**src/rtl/preadder_pkg.sv**
```systemverilog
// Shared constants and helpers for the A/D pre-adder stage: INMODE bit map,
// valid-line latency and the wrap/clamp step applied to the M_W+1 bit sum.
package preadder_pkg;

  localparam int IM_ASEL  = 0;
  localparam int IM_AZERO = 1;
  localparam int IM_DEN   = 2;
  localparam int IM_SUB   = 3;

  function automatic int calc_lat(input int areg, input int dreg, input int adreg,
                                  input bit use_d);
    if (use_d) return ((areg > dreg) ? areg : dreg) + adreg;
    return areg;
  endfunction

  // sum holds the M_W+1 bit result sign-extended to 64 bits; mw is M_W.
  function automatic logic [63:0] sat_trunc(input logic [63:0] sum, input int mw,
                                            input bit sat_en);
    logic [63:0] min_v;
    min_v = {64{1'b1}} << (mw - 1);
    if (sat_en && (sum[mw] != sum[mw-1])) return sum[mw] ? min_v : ~min_v;
    return sum;
  endfunction

endpackage

```
**src/rtl/pipe_reg.sv**
```systemverilog
// Async-reset register with clock enable; one cycle latency when ce_i is high,
// holds its value when ce_i is low.
module pipe_reg #(
  parameter int N = 1
) (
  input  logic         clk_i,
  input  logic         rst_i,
  input  logic         ce_i,
  input  logic [N-1:0] d_i,
  output logic [N-1:0] q_o
);

  logic [N-1:0] data_q;

  always_ff @(posedge clk_i or posedge rst_i) begin
    if (rst_i)     data_q <= '0;
    else if (ce_i) data_q <= d_i;
  end

  assign q_o = data_q;

endmodule

```
**src/rtl/preadder_pipe_ad.sv**
```systemverilog
// A/ACIN/D input pipeline and pre-adder feeding the multiplier; latency LAT=calc_lat().
// No backpressure, CEs only freeze data stages; PREADD_SAT_EN selects clamp instead of wrap.
module preadder_pipe_ad
  import preadder_pkg::*;
#(
  parameter int    A_W       = 30,
  parameter int    D_W       = 25,
  parameter int    M_W       = 25,
  parameter string A_INPUT   = "DIRECT",
  parameter int    AREG      = 2,
  parameter int    ACASCREG  = 1,
  parameter int    DREG      = 1,
  parameter int    ADREG     = 1,
  parameter int    INMODEREG = 1,
  parameter string USE_DPORT = "TRUE"
) (
  input  logic           CLK,
  input  logic           RST,
  input  logic [A_W-1:0] A,
  input  logic [A_W-1:0] ACIN,
  input  logic [D_W-1:0] D,
  input  logic [3:0]     INMODE,
  input  logic           CEA1,
  input  logic           CEA2,
  input  logic           CED,
  input  logic           CEAD,
  input  logic           CEINMODE,
  input  logic           VALID_IN,
  output logic [M_W-1:0] A_MULT,
  output logic [A_W-1:0] ACOUT,
  output logic [A_W-1:0] X_MUX_A,
  output logic           OVF,
  output logic           VALID_OUT
);

  localparam bit USE_D  = (USE_DPORT == "TRUE");
  localparam bit CASC   = (A_INPUT == "CASCADE");
  localparam int LAT    = calc_lat(AREG, DREG, ADREG, USE_D);
`ifdef PREADD_SAT_EN
  localparam bit SAT_EN = 1'b1;
`else
  localparam bit SAT_EN = 1'b0;
`endif

  logic [A_W-1:0] a1_in, a1, a2;
  logic [3:0]     inm;
  logic [M_W-1:0] aop;

  assign a1_in = CASC ? ACIN : A;

  generate
    if (AREG == 2) begin : g_areg2
      pipe_reg #(.N(A_W)) u_a1 (.clk_i(CLK), .rst_i(RST), .ce_i(CEA1), .d_i(a1_in), .q_o(a1));
      pipe_reg #(.N(A_W)) u_a2 (.clk_i(CLK), .rst_i(RST), .ce_i(CEA2), .d_i(a1),    .q_o(a2));
    end else if (AREG == 1) begin : g_areg1
      pipe_reg #(.N(A_W)) u_a1 (.clk_i(CLK), .rst_i(RST), .ce_i(CEA1), .d_i(a1_in), .q_o(a1));
      assign a2 = a1;
    end else begin : g_areg0
      assign a1 = a1_in;
      assign a2 = a1_in;
    end

    if (ACASCREG == 2)      begin : g_acout2 assign ACOUT = a2;    end
    else if (ACASCREG == 1) begin : g_acout1 assign ACOUT = a1;    end
    else                    begin : g_acout0 assign ACOUT = a1_in; end

    if (INMODEREG == 1) begin : g_inmreg
      pipe_reg #(.N(4)) u_inm (.clk_i(CLK), .rst_i(RST), .ce_i(CEINMODE), .d_i(INMODE), .q_o(inm));
    end else begin : g_inmdir
      assign inm = INMODE;
    end
  endgenerate

  assign X_MUX_A = a2;
  // A1 select lets the A operand skip the A2 stage.
  assign aop = inm[IM_AZERO] ? '0 : (inm[IM_ASEL] ? a1[M_W-1:0] : a2[M_W-1:0]);

  generate
    if (USE_D) begin : g_dport
      logic [D_W-1:0]        d_r;
      logic [M_W-1:0]        dop, res_c;
      logic signed [M_W:0]   aop_x, dop_x, sum_w;
      logic [63:0]           sat_full;
      logic                  ovf_c;
      logic                  unused_sat;

      if (DREG == 1) begin : g_dreg
        pipe_reg #(.N(D_W)) u_d (.clk_i(CLK), .rst_i(RST), .ce_i(CED), .d_i(D), .q_o(d_r));
      end else begin : g_ddir
        assign d_r = D;
      end

      assign dop      = inm[IM_DEN] ? M_W'($signed(d_r)) : '0;
      assign aop_x    = (M_W+1)'($signed(aop));
      assign dop_x    = (M_W+1)'($signed(dop));
      assign sum_w    = inm[IM_SUB] ? (dop_x - aop_x) : (dop_x + aop_x);
      assign ovf_c    = sum_w[M_W] ^ sum_w[M_W-1];
      assign sat_full = sat_trunc(64'(sum_w), M_W, SAT_EN);
      assign res_c    = sat_full[M_W-1:0];
      assign unused_sat = ^sat_full[63:M_W];

      if (ADREG == 1) begin : g_adreg
        logic [M_W:0] ad_q;
        pipe_reg #(.N(M_W+1)) u_ad (.clk_i(CLK), .rst_i(RST), .ce_i(CEAD),
                                    .d_i({ovf_c, res_c}), .q_o(ad_q));
        assign A_MULT = ad_q[M_W-1:0];
        assign OVF    = ad_q[M_W];
      end else begin : g_addir
        assign A_MULT = res_c;
        assign OVF    = ovf_c;
      end
    end else begin : g_nodport
      assign A_MULT = aop;
      assign OVF    = 1'b0;
    end

    if (LAT == 0) begin : g_vld0
      assign VALID_OUT = VALID_IN;
    end else begin : g_vld
      logic [LAT:0] vld_chain;
      assign vld_chain[0] = VALID_IN;
      for (genvar i = 0; i < LAT; i++) begin : g_stage
        pipe_reg #(.N(1)) u_v (.clk_i(CLK), .rst_i(RST), .ce_i(1'b1),
                               .d_i(vld_chain[i]), .q_o(vld_chain[i+1]));
      end
      assign VALID_OUT = vld_chain[LAT];
    end
  endgenerate

  // Some inputs are dead in particular parameterisations.
  logic unused_inputs;
  assign unused_inputs = ^{A, ACIN, D, INMODE, inm, CEA1, CEA2, CED, CEAD, CEINMODE};

endmodule

```
**config.mk**
```make
export PLATFORM = asap7
export DESIGN_NAME = preadder_pipe_ad
export DESIGN_NICKNAME = d
export VERILOG_FILES = /design/src/rtl/preadder_pkg.sv /design/src/rtl/pipe_reg.sv /design/src/rtl/preadder_pipe_ad.sv
export SDC_FILE = /design/constraint.sdc
export NUM_CORES = 1
export LEC_CHECK = 0
export BUFFER_PORTS_ARGS = -buffer_cell BUFx2_ASAP7_75t_R
export CELL_PAD_IN_SITES_DETAIL_PLACEMENT = 0
export CELL_PAD_IN_SITES_GLOBAL_PLACEMENT = 1
export CORE_MARGIN = 0.75
export CORE_UTILIZATION = 39
export CORNER = TC
export DETAILED_ROUTE_END_ITERATION = 10
export PLACE_DENSITY_LB_ADDON = 0.15
export SLEW_MARGIN = 10
export SYNTH_ARGS = -nofsm -noshare
export SYNTH_HDL_FRONTEND = slang
export SYNTH_HIERARCHICAL = 1
export SYNTH_MINIMUM_KEEP_SIZE = 0
export SYNTH_SLANG_ARGS = --single-unit
```
**constraint.sdc**
```tcl
# times in ps, capacitances in fF
create_clock -name CLK -period 1320 [get_ports CLK]
set_input_delay 66 -clock CLK [delete_from_list [all_inputs] [get_ports CLK]]
set_output_delay 66 -clock CLK [all_outputs]
set_load 10 [all_outputs]
```
# == Word-level counts from Yosys, hierarchy flattened ==
# Cells that the tools add are included.
# Widths: inputs -> output; s select.
# classes
n_reduce_logical,0
muxes,4
bitwise,1
n_shift,0
order_cmp,0
n_addsub,2
div_mod_pow,0
n_mul,0
eq_ne,0
# op_table
cell,n
$mux 25,3
$add 25x25->26,1
$mux 26,1
$sub 25x25->26,1
$xor 1x1->1,1
# word_totals
ff_bits,118
mem_bits_rw,0
word_cells,15
out_inout_bits,87
latch_bits,0
inputBits,97
memories,0
rom_bits,0

# == Longest topological paths before layout ==
# Gate-level depths: netlist of the first run.
# depth
depth_word,5
depth_mapped,24
mapped_depth_nobuf,21

# == Modules after synthesis ==
# Netlist of the first run, hierarchy kept.
# by_module_without_submodules
mod,area_each_um2,cells_each,n_inst,seq_area_each_um2
preadder_pipe_ad,54.413,496,1,0.000
pipe_reg (g_areg2.u_a1 ...),20.966,159,2,11.372
pipe_reg (g_dport.g_adreg.u_ad),18.138,138,1,9.856
pipe_reg (g_dport.g_dreg.u_d),17.102,132,1,9.477
pipe_reg (g_inmreg.u_inm),2.858,23,1,1.516
pipe_reg (g_vld.g_stage[0].u_v ...),0.700,6,3,0.379

# == Least setup slack after synthesis of the first run ==
# OpenSTA, ideal clock, no wires.
# synth_path
path_type,register to register
from,reg g_inmreg.u_inm.data_q[2] (netlist: g_inmreg.u_inm/q_o[2])
to,reg g_dport.g_adreg.u_ad.data_q[25] (netlist: g_dport.g_adreg.u_ad/q_o[25])
t_arrival_ps,657.0
required_ps,1299.9
slack_ps,642.9
path_buffers,4
setup_ps,20.1
path_stages_with_launch,24
period_less_slack_ps,677.1
cell_sequence,DFFASRHQNx1 INVx1 BUFx2 BUFx2 BUFx2 BUFx2 AND2x2 OR3x1 FAx1 INVx1 OA211x2 AO32x1 OR4x1 OA21x2 AO211x2 AO31x2 AOI22x1 OAI21x1 AO31x2 XOR2x2 XNOR2x1 INVx1 NAND2x1 OA21x2
# synth_via
elab_chain_cells,4
elab_cells_between_ends,5
cone_classes,2 x add/sub; 2 x mux; 1 x bitwise
# synth_lines
item,line_no,text
from (decl),pipe_reg.sv:13,logic [N-1:0] data_q;
from (signal assigned),pipe_reg.sv:17,else if (ce_i) data_q <= d_i;
$mux 25 *,preadder_pipe_ad.sv:93,assign dop = inm[IM_DEN] ? M_W'($signed(d_r)) : '0;
$add 25x25->26 / $sub 25x25->26 (equally long branches),preadder_pipe_ad.sv:96,assign sum_w = inm[IM_SUB] ? (dop_x - aop_x) : (dop_x + aop_x);
$mux 26 *,preadder_pipe_ad.sv:96,
via g_dport.sum_w[24],preadder_pipe_ad.sv:82,"logic signed [M_W:0] aop_x, dop_x, sum_w;"
$xor 1x1->1 *,preadder_pipe_ad.sv:97,assign ovf_c = sum_w[M_W] ^ sum_w[M_W-1];
via g_dport.ovf_c,preadder_pipe_ad.sv:84,logic ovf_c;
to (signal assigned),pipe_reg.sv:17,
to (decl),pipe_reg.sv:13,
# Mark *: on every way through the listed nets, which the timed path passes. The rest lies on a longest branch.
# A chain may end at the register's enable or synchronous reset.

# == Final worst setup path of the first run ==
# layout_path
from,reg g_inmreg.u_inm.data_q[1] (netlist: g_inmreg.u_inm/q_o[1])
to,reg g_dport.g_adreg.u_ad.data_q[25] (netlist: g_dport.g_adreg.u_ad/q_o[25])
# layout_via
elab_chain_cells,4
elab_cells_between_ends,5
cone_classes,2 x add/sub; 2 x mux; 1 x bitwise
# layout_lines
item,line_no,text
$mux 25 *,preadder_pipe_ad.sv:76,assign aop = inm[IM_AZERO] ? '0 : (inm[IM_ASEL] ? a1[M_W-1:0] : a2[M_W-1:0]);
$add 25x25->26 / $sub 25x25->26 (equally long branches),preadder_pipe_ad.sv:96,
$mux 26 *,preadder_pipe_ad.sv:96,
via g_dport.sum_w[24],preadder_pipe_ad.sv:82,
$xor 1x1->1 *,preadder_pipe_ad.sv:97,
via g_dport.ovf_c,preadder_pipe_ad.sv:84,
# Marked as above.

==> metrics.txt, run 1 <==
drt first pass iters=2; Design Area, Final=157 um2; H-tree levels=4; period utilization=54.7%; async set-reset flop share out of synthesis=100%; Pwr Total=0.527 mW; routed wl M4=179 um; Skew-Pair Late Insertion Delay=85 ps; ANT nets after route=0; setup TNS=0 ps; status=completed; Internal=0.304 mW; first-pass GRT wire length=4230 um; Die X=20.2 um; Slew HR=27.5%; Power Density=3360 nW/um2; Tightest Hold Check Type=in2reg; f_max=1.38 GHz; Clock Tree Buf Depth=2; Max FO, Critical Path=25; Routed WL per cell=1.73 um; unrepaired setup endpoints after global routing=false; drc violations=0; clock group share of total power=22.6%; CORE AREA=348 um2; WL final=2630 um; Synth warnings=40; Peak VDD IR=852 uV; placer congestion estimate=0.538; Cells after Synth=1125; initial drt markers=199; TritonCTS buffer count=17; CTS Root Buffer Type=BUFx4; Slew Limit Fails=0; total grt overflow=0; most common cell after layout, fill and taps aside=INVx1; Static Leak=106 nW; routed wl M3=1130 um; Clock transition at path regs=16 ps; Worst Setup Start Kind=register; Final setup violation count=0; CP Capture Type=register; pin count of the biggest net entering global routing=61; Via density=6.25; Die Ht=20.2 um; commonest non-fill, non-tap cells in the layout=INVx1, NAND2x1, BUFx2; Final nets=1470; library cells used by synthesis=39; r2r setup slk=598 ps; CTS Sinks=118; WL M2=1260 um; DP HPWL=2030 um; crit path time final=722 ps; sequential area share after synthesis=32.8%; IO Port Bufs=153; number of cell rows=69; WHS=10.2 ps; via count=9505; Worst Max-Slew Pin Slew=232 ps; All-Layer GR Usage=7.97%; MaxCap Viol Count=0; starting density of the core=39.2%; Area Overhead vs Synth=14.8%; Gate power share=53.7%; CP Class=reg2reg; Hold Vio Cnt, Final=0; CP arrival=786 ps; die footprint=408 um2; synthesized area per cell=0.121 um2; switching pwr=0.222 mW; diode count=0; IO Count=184; ys flop type=DFFASRHQNx1; sequential power share=23.7%; flop and latch count out of synthesis=118; switching share of total power=42.2%; Syn Std Cell Area=137 um2; Worst EP required=1384 ps; Post-DP Area=151 um2; Setup Skew=5.33 ps; CTS tree=done; vias in the first global route=8589; share of layout cells above drive strength 1=40.1%
kinds of logic (layout without fill, tap and decap cells):
logic type      after synthesis  after routing  share of synthesized area (%)
buf+inv                     311            455                           13.0
compound gates              285            285                           23.7
xor+xnor                     63             63                           7.41
other cells                   9            124                          0.288
flops                       118            118                           32.8
fa+ha+maj                    12             12                           1.21
simple gates                327            327                           21.6
state kept, by name, summed over array words and instances, names as in the netlist:
| name | flops |
|---|---|
| g_inmreg.u_inm/q_o | 4 |
| g_dport.g_dreg.u_d/q_o | 25 |
| g_dport.g_adreg.u_ad/q_o | 26 |
| g_areg2.u_a1/q_o | 30 |
| g_areg2.u_a2/q_o | 30 |
| g_vld.g_stage.u_v/q_o | 3 |
power groups by stage:
stage,clock network (mW),registers (mW),logic [mW]
global route,0.125,0.126,0.297
detailed placement,0,0.127,0.285
finish,0.119,0.125,0.283
CTS,0.121,0.125,0.285
floorplan,0,0.127,0.249
global placement,0,0.127,0.284
per-layer routing:
| metal | global-route usage, % | vias to the layer above | part of all wire [%] |
|---|---|---|---|
| M3 | 13.8 | 346 | 43 |
| M5 | 2.21 | 0 | 2.4 |
| M6 | 0 | 0 | 0 |
| M1 | - | 3906 | - |
| M2 | 20.8 | 5173 | 48 |
| M4 | 2.55 | 80 | 6.8 |
| M7 | 0 | - | 0 |
cell type report:
cell class | count | area (um2)
multi-input combinational | 687 | 73.7
timing repair buffer | 165 | 12.3
tap | 138 | 4.02
fill | 1937 | 191
clock inverter | 9 | 0.773
clock buffer | 22 | 4.36
sequential | 118 | 44.7
tie | 124 | 5.42
inverter | 259 | 11.4
stage by stage:
| stage | std cells | util (%) | setup WS (ps) |
|---|---|---|---|
| 2_1_floorplan | 1240 | - | 643 |
| 3_3_place_gp | 1487 | 43.4 | 597 |
| 3_5_place_dp | 1487 | 43.4 | 591 |
| 4_1_cts | 1519 | 44.9 | 590 |
| 5_1_grt | 1522 | 45.0 | 568 |
| 6_report | 1522 | 45.0 | 598 |
critical path, stage by stage, from the launching register on:
cell and delay (ps):
DFFASRHQNx1 55, INVx1 84, BUFx3 68, OR2x2 35, XNOR2x2 38, FAx1 35
INVx1 23, OA211x2 34, AO32x1 30, OR4x1 37, OA21x2 24, AO211x2 29
AO31x2 22, AOI22x1 23, OAI21x1 27, AO31x2 27, XOR2x2 36, XNOR2x1 22
INVx1 10, NAND2x1 10, OA21x2 28
synth_stat cells, types with 3 or more instances:
master,n,share of area (%)
OR2x2,18,1.2
NAND2x1,163,10
AND2x2,70,4.5
INVx1,258,8.3
AO21x1,40,2.6
TIEHIx1,9,0.29
OR3x1,11,0.70
AO31x2,7,1.2
AND5x1,4,0.34
AOI211x1,3,0.38
DFFASRHQNx1,118,33
AO21x2,5,0.37
BUFx6f,9,0.96
AND4x1,13,0.97
OR5x1,3,0.26
XOR2x2,23,2.7
AOI21x1,21,1.8
NOR3x1,6,0.70
AND3x1,15,0.96
BUFx2,21,1.1
BUFx3,13,0.83
OA21x2,145,11
MAJx2,11,1.1
BUFx12f,9,1.7
OAI21x1,9,0.77
OA31x2,3,0.48
OR4x1,8,0.60
OA211x2,27,2.3
AO221x1,8,0.85
NOR2x1,16,1.0
AO32x1,6,0.51
AO211x2,7,1.2
XNOR2x2,39,4.6
worst paths after layout:
path,startpoint,depth (start not counted),to
worst min-delay path,A[26],4,g_areg2.u_a1/q_o[26]
worst min register to register,g_dport.g_adreg.u_ad/q_o[12],2,g_dport.g_adreg.u_ad/q_o[12]
max in group asynchronous,RST,3,g_dport.g_dreg.u_d/q_o[1]
worst max register to register,g_inmreg.u_inm/q_o[1],20,g_dport.g_adreg.u_ad/q_o[25]
min in group asynchronous,RST,3,g_vld.g_stage[2].u_v/q_o
worst max-delay path,g_inmreg.u_inm/q_o[1],20,g_dport.g_adreg.u_ad/q_o[25]
what timing repair did:
| action | 4_1_cts | 5_1_grt |
|---|---|---|
| gates resized for setup | 0 | 0 |
| hold endpoints to repair | 3 | 1 |
| setup buffers | 0 | 0 |
| hold buffers | 1 | 1 |
(Power assumes the default switching activity.)
==> run 2, diff against run 1 <==
==> constraint.sdc (replaced) <==
# times in ps, capacitances in fF
create_clock -name CLK -period 695 [get_ports CLK]
set_input_delay 34.75 -clock CLK [delete_from_list [all_inputs] [get_ports CLK]]
set_output_delay 34.75 -clock CLK [all_outputs]
set_load 10 [all_outputs]
==> run 2 against run 1 <==
  * Core utilization is 3.0 points higher
  * Maximum frequency is 14% higher
  * Clock-buffer cell count is 4 higher
  * Die area stayed put
  * Clock skew is 1.2 ps higher
  * Via count is 6.1% higher
  * Sequential power is 90% higher
  * Combinational power is 95% higher
  * Register-to-register slack worse by 540 ps
  * Cell count is 9.1% higher
  * Critical path depth is 2 lower
  * Critical path type unchanged
  * Critical endpoint unchanged
  * Largest cell class unchanged
  * Highest routed layer unchanged
==> metrics.txt, run 2 (synthesis results as in run 1) <==
status=completed (unchanged); number of cell rows=69 (unchanged); Multi-input gate area=73.7 um2 (unchanged); Area Overhead vs Synth=22.3% (was 14.8%); diode count=0 (unchanged); CTS tree=done (unchanged); Worst EP required=760 ps (was 1384 ps); initial drt markers=225 (was 199); Worst Max-Slew Pin Slew=227 ps (was 232 ps); All-Layer GR Usage=8.40% (was 7.97%); commonest non-fill, non-tap cells in the layout=BUFx2, INVx1, NAND2x1 (was INVx1, NAND2x1, BUFx2); WHS=11.5 ps (was 10.2 ps); IO Count=184 (unchanged); Resize count post-CTS=0 (unchanged); starting density of the core=39.2% (unchanged); Power Density=6080 nW/um2 (was 3360 nW/um2); Hold Path Stages=6 (was 4); placer congestion estimate=0.541 (was 0.538); post-route insts no fill=1660 (was 1522); CP Class=reg2reg (unchanged); ANT nets after route=0 (unchanged); CP arrival=698 ps (was 786 ps); FF/Latch Area=44.7 um2 (unchanged); r2r setup slk=62 ps (was 598 ps); Final setup violation count=0 (unchanged); unrepaired setup endpoints after global routing=false (unchanged); Post-Place Cells=1492 (was 1487); Crit Reg-Reg Startpoint=g_inmreg.u_inm/q_o[0] (was g_inmreg.u_inm/q_o[1]); CP endpoint=g_dport.g_adreg.u_ad/q_o[25] (unchanged); Hold Vio Cnt, Final=0 (unchanged); Slew HR=29.2% (was 27.5%); Peak VDD IR=1900 uV (was 852 uV); MaxCap Viol Count=0 (unchanged); H-tree levels=4 (unchanged); Clock Tree Buf Depth=2 (unchanged); TritonCTS buffer count=17 (unchanged); share of layout cells above drive strength 1=45.5% (was 40.1%); period utilization=91.1% (was 54.7%); Max FO, Critical Path=32 (was 25); Via density=6.07 (was 6.25); Die Ht=20.2 um (unchanged); drc violations=0 (unchanged); CTS Root Buffer Type=BUFx4 (unchanged); Reg-to-Reg End=g_dport.g_adreg.u_ad/q_o[25] (unchanged); setup TNS=0 ps (unchanged); CP Capture Type=register (unchanged); worst setup path start=g_inmreg.u_inm/q_o[0] (was g_inmreg.u_inm/q_o[1]); vias in the first global route=9265 (was 8589); Tightest Hold Check Type=in2reg (unchanged); via count=10100 (was 9505); first-pass GRT wire length=4450 um (was 4230 um); Die X=20.2 um (unchanged); die footprint=408 um2 (unchanged); CORE AREA=348 um2 (unchanged); Skew-Pair Late Insertion Delay=87 ps (was 85 ps); Routed WL per cell=1.63 um (was 1.73 um); Clock transition at path regs=15 ps (was 16 ps); IO Port Bufs=153 (unchanged); FILL cells=1979 (was 1937); drt first pass iters=4 (was 2); Static Leak=116 nW (was 106 nW); CTS Sinks=118 (unchanged); WL final=2710 um (was 2630 um); crit path time final=633 ps (was 722 ps); post-CTS setup buffers=0 (unchanged); Setup Skew=6.48 ps (was 5.33 ps); f_max=1.58 GHz (was 1.38 GHz); total grt overflow=0 (unchanged); FF-to-FF path depth=18 (was 20); Final nets=1608 (was 1470); Worst Setup Start Kind=register (unchanged); most common cell after layout, fill and taps aside=BUFx2 (was INVx1); pin count of the biggest net entering global routing=61 (unchanged); Slew Limit Fails=0 (unchanged); DP HPWL=2060 um (was 2030 um)
-- run 2: routing by layer --
metal / vias to the layer above / wire (um) / GRT usage, %
M1: 4182 / - / -
M2: 5435 / 1260 / 21.2
M3: 388 / 1190 / 15.1
M4: 79 / 192 / 2.76
M5: 0 / 65 / 2.39
M6: 0 / 0 / 0
M7: - / 0 / 0
-- run 2: through the flow --
stage / utilization [%] / power (mW) / cell area, um2 / worst slack (ps)
floorplan: - / 0.714 / 142 / 17.9
global placement: 43.6 / 0.781 / 152 / 63.7
detailed placement: 43.6 / 0.783 / 152 / 62.6
CTS: 47.9 / 1.02 / 167 / 60.9
global route: 48.0 / 1.06 / 167 / 39.3
finish: 48.0 / 1.02 / 167 / 62.0
-- run 2: worst min-delay path by stage --
| stage | from | end |
|---|---|---|
| floorplan | RST | g_vld.g_stage[0].u_v/q_o |
| global placement | RST | g_vld.g_stage[0].u_v/q_o |
| detailed placement | RST | g_vld.g_stage[2].u_v/q_o |
| CTS | A[22] | g_areg2.u_a1/q_o[22] |
| global route | D[1] | g_dport.g_dreg.u_d/q_o[1] |
| finish | A[3] | g_areg2.u_a1/q_o[3] |
-- run 2: power by group --
part           switching [mW]  total (mW)  internal (mW)
combinational           0.325       0.552          0.227
clock                  0.0845       0.227          0.142
sequential            0.00980       0.237          0.227
-- run 2: cell type report --
cell class | count | share of cell area (%)
Clock buffer | 26 | 2.86
Clock inverter | 5 | 0.236
Inverter | 259 | 6.80
Multi-Input combinational cell | 687 | 44.2
Sequential cell | 118 | 26.8
Tap cell | 138 | 2.41
Tie cell | 124 | 3.25
Timing Repair Buffer | 303 | 13.5
-- run 2: repair_timing --
action / 4_1_cts / 5_1_grt
hold buffers: 134 / 1
setup endpoints to repair: 0 / 0
endpoints found under the hold margin: 75 / 4
-- run 2: critical path, cell delays in order (launching register included) --
cell and delay [ps]:
DFFASRHQNx1 55, INVx1 24, INVx2 17, BUFx3 52, AOI21x1 44, AO31x2 39
AND4x1 47, AO21x1 29, XNOR2x2 44, XOR2x2 44, AND4x1 40, AND4x1 32
AO32x1 25, OR3x1 18, MAJx2 26, XNOR2x1 22, INVx1 10, NAND2x1 10
OA21x2 27
==> run 3, diff against run 2 <==
--- a/config.mk
+++ b/config.mk
@@ -12,7 +12,7 @@
 export CORE_UTILIZATION = 39
 export CORNER = TC
 export DETAILED_ROUTE_END_ITERATION = 10
-export PLACE_DENSITY_LB_ADDON = 0.15
+export PLACE_DENSITY_LB_ADDON = 0.1
 export SLEW_MARGIN = 10
 export SYNTH_ARGS = -nofsm -noshare
 export SYNTH_HDL_FRONTEND = slang
==> run 3 against run 2 <==
  * Cell count rose by 0.18%
  * Global-route usage hardly changed
  * Setup slack barely moved
  * Routed wire length is 0.66% higher
  * Hold slack gained 0.17 ps
  * Clock-buffer cell count fell by 4
  * Largest power group unchanged
  * Highest routed layer unchanged
==> metrics.txt, run 3 (synthesis results as in run 1) <==
diode count=0 (unchanged); total grt overflow=0 (unchanged); CTS Root Buffer Type=BUFx4 (unchanged); Design Area, Final=167 um2 (unchanged); Worst EP required=760 ps (about the same); initial drt markers=186 (was 225); status=completed (unchanged); setup TNS=0 ps (unchanged); WL final=2730 um (was 2710 um); FF-to-FF path depth=21 (was 18); All-Layer GR Usage=8.42% (was 8.40%); Static Leak=116 nW (about the same); Area Overhead vs Synth=22.3% (unchanged); Routed WL per cell=1.64 um (was 1.63 um); drc violations=0 (unchanged); Via density=6.04 (was 6.07); Clock Tree Buf Depth=2 (unchanged); Worst Setup Start Kind=register (unchanged); ANT nets after route=0 (unchanged); Setup Skew=5.84 ps (was 6.48 ps); Pwr Total=1.01 mW (was 1.02 mW); pin count of the biggest net entering global routing=61 (unchanged); crit path time final=633 ps (about the same); Skew-Pair Late Insertion Delay=86 ps (was 87 ps); CP Class=reg2reg (unchanged); CORE AREA=348 um2 (unchanged); CP Capture Type=register (unchanged); CTS tree=done (unchanged); Tightest Hold Check Type=in2reg (unchanged); vias in the first global route=9364 (was 9265); most common cell after layout, fill and taps aside=BUFx2 (unchanged); via count=10000 (was 10100); TritonCTS buffer count=17 (unchanged); DP HPWL=2090 um (was 2060 um); number of cell rows=69 (unchanged); drt first pass iters=3 (was 4); CTS Sinks=118 (unchanged); Worst Max-Slew Pin Slew=222 ps (was 227 ps); die footprint=408 um2 (unchanged); Slew Limit Fails=0 (unchanged); period utilization=91.1% (about the same); Power Density=6050 nW/um2 (was 6080 nW/um2); Die Ht=20.2 um (unchanged); Hold Path Stages=6 (unchanged); IO Count=184 (unchanged); Die X=20.2 um (unchanged); f_max=1.58 GHz (about the same); share of layout cells above drive strength 1=45.6% (was 45.5%); Hold Vio Cnt, Final=0 (unchanged); CP arrival=698 ps (about the same); Post-DP Area=152 um2 (about the same); Resize count post-CTS=0 (unchanged); IO Port Bufs=153 (unchanged); Max FO, Critical Path=6 (was 32); Slew HR=30.5% (was 29.2%); Final nets=1610 (was 1608); Peak VDD IR=1660 uV (was 1900 uV); commonest non-fill, non-tap cells in the layout=BUFx2, INVx1, NAND2x1 (unchanged); MaxCap Viol Count=0 (unchanged); first-pass GRT wire length=4460 um (was 4450 um); starting density of the core=39.2% (unchanged); unrepaired setup endpoints after global routing=false (unchanged); Post-Place Cells=1494 (was 1492); Clock transition at path regs=16 ps (was 15 ps); placer congestion estimate=0.554 (was 0.541); post-route insts no fill=1663 (was 1660); Final setup violation count=0 (unchanged); H-tree levels=4 (unchanged)
## run 3: changes by cell type in the layout (fill, tap and decap cells not counted), sizes merged
cell,before,now
BUF,329,327
INV,264,269
## run 3: layer usage
metal	part of all wire, %	wire length [um]	GRT usage, %	up-vias
M1	-	-	-	4187
M2	47	1270	21.4	5456
M3	45	1220	15.2	325
M4	6.5	178	2.81	73
M5	2.0	54	1.99	0
M6	0	0	0	0
M7	0	0	0	-
## run 3: critical path: stages, from the launching register on
cell	delay, ps
DFFASRHQNx1	54
INVx1	22
AND2x2	29
AOI21x1	27
OR3x1	27
XNOR2x2	38
FAx1	35
INVx1	22
OA211x2	34
AO32x1	30
OR4x1	36
OA21x2	24
AO211x2	29
AO31x2	22
AOI22x1	23
OAI21x1	24
AO31x2	26
XOR2x2	36
XNOR2x1	22
INVx1	10
NAND2x1	10
OA21x2	27
## run 3: per-stage QoR
stage | utilization (%) | setup WS (ps) | hold WS [ps]
finish | 48.0 | 62.0 | 11.6
global route | 48.0 | 32.3 | 4.46
CTS | 47.9 | 55.7 | 6.00
detailed placement | 43.6 | 59.0 | 53.2
global placement | 43.6 | 61.5 | 52.2
floorplan | - | 17.9 | 17.1
## run 3: cell type report
cell class / instances / area (um2)
clock buffers: 22 / 4.30
repair buffers: 305 / 22.6
well taps: 138 / 4.02
multi-input cells: 687 / 73.7
clock inverters: 10 / 0.816
flip-flops and latches: 118 / 44.7
fillers: 1980 / 181
inverters: 259 / 11.4
tie cells: 124 / 5.42
## run 3: what timing repair did
action                    4_1_cts  5_1_grt
hold endpoints to repair       71        3
setup buffers                   0        0
hold buffers                  134        1
## run 3: worst paths after layout
path | from | end | slack, ps
worst min register to register | g_dport.g_adreg.u_ad/q_o[8] | g_dport.g_adreg.u_ad/q_o[8] | 71
min in group asynchronous | RST | g_areg2.u_a1/q_o[21] | 18
worst max-delay path | g_inmreg.u_inm/q_o[0] | g_dport.g_adreg.u_ad/q_o[25] | 62
worst max register to register | g_inmreg.u_inm/q_o[0] | g_dport.g_adreg.u_ad/q_o[25] | 62
worst min-delay path | D[3] | g_dport.g_dreg.u_d/q_o[3] | 12
max in group asynchronous | RST | g_areg2.u_a2/q_o[27] | 559
## run 3: report_power, final
part / total (mW) / switching, mW / internal, mW
clock: 0.222 / 0.0892 / 0.133
combinational: 0.551 / 0.325 / 0.227
sequential: 0.237 / 0.00996 / 0.227
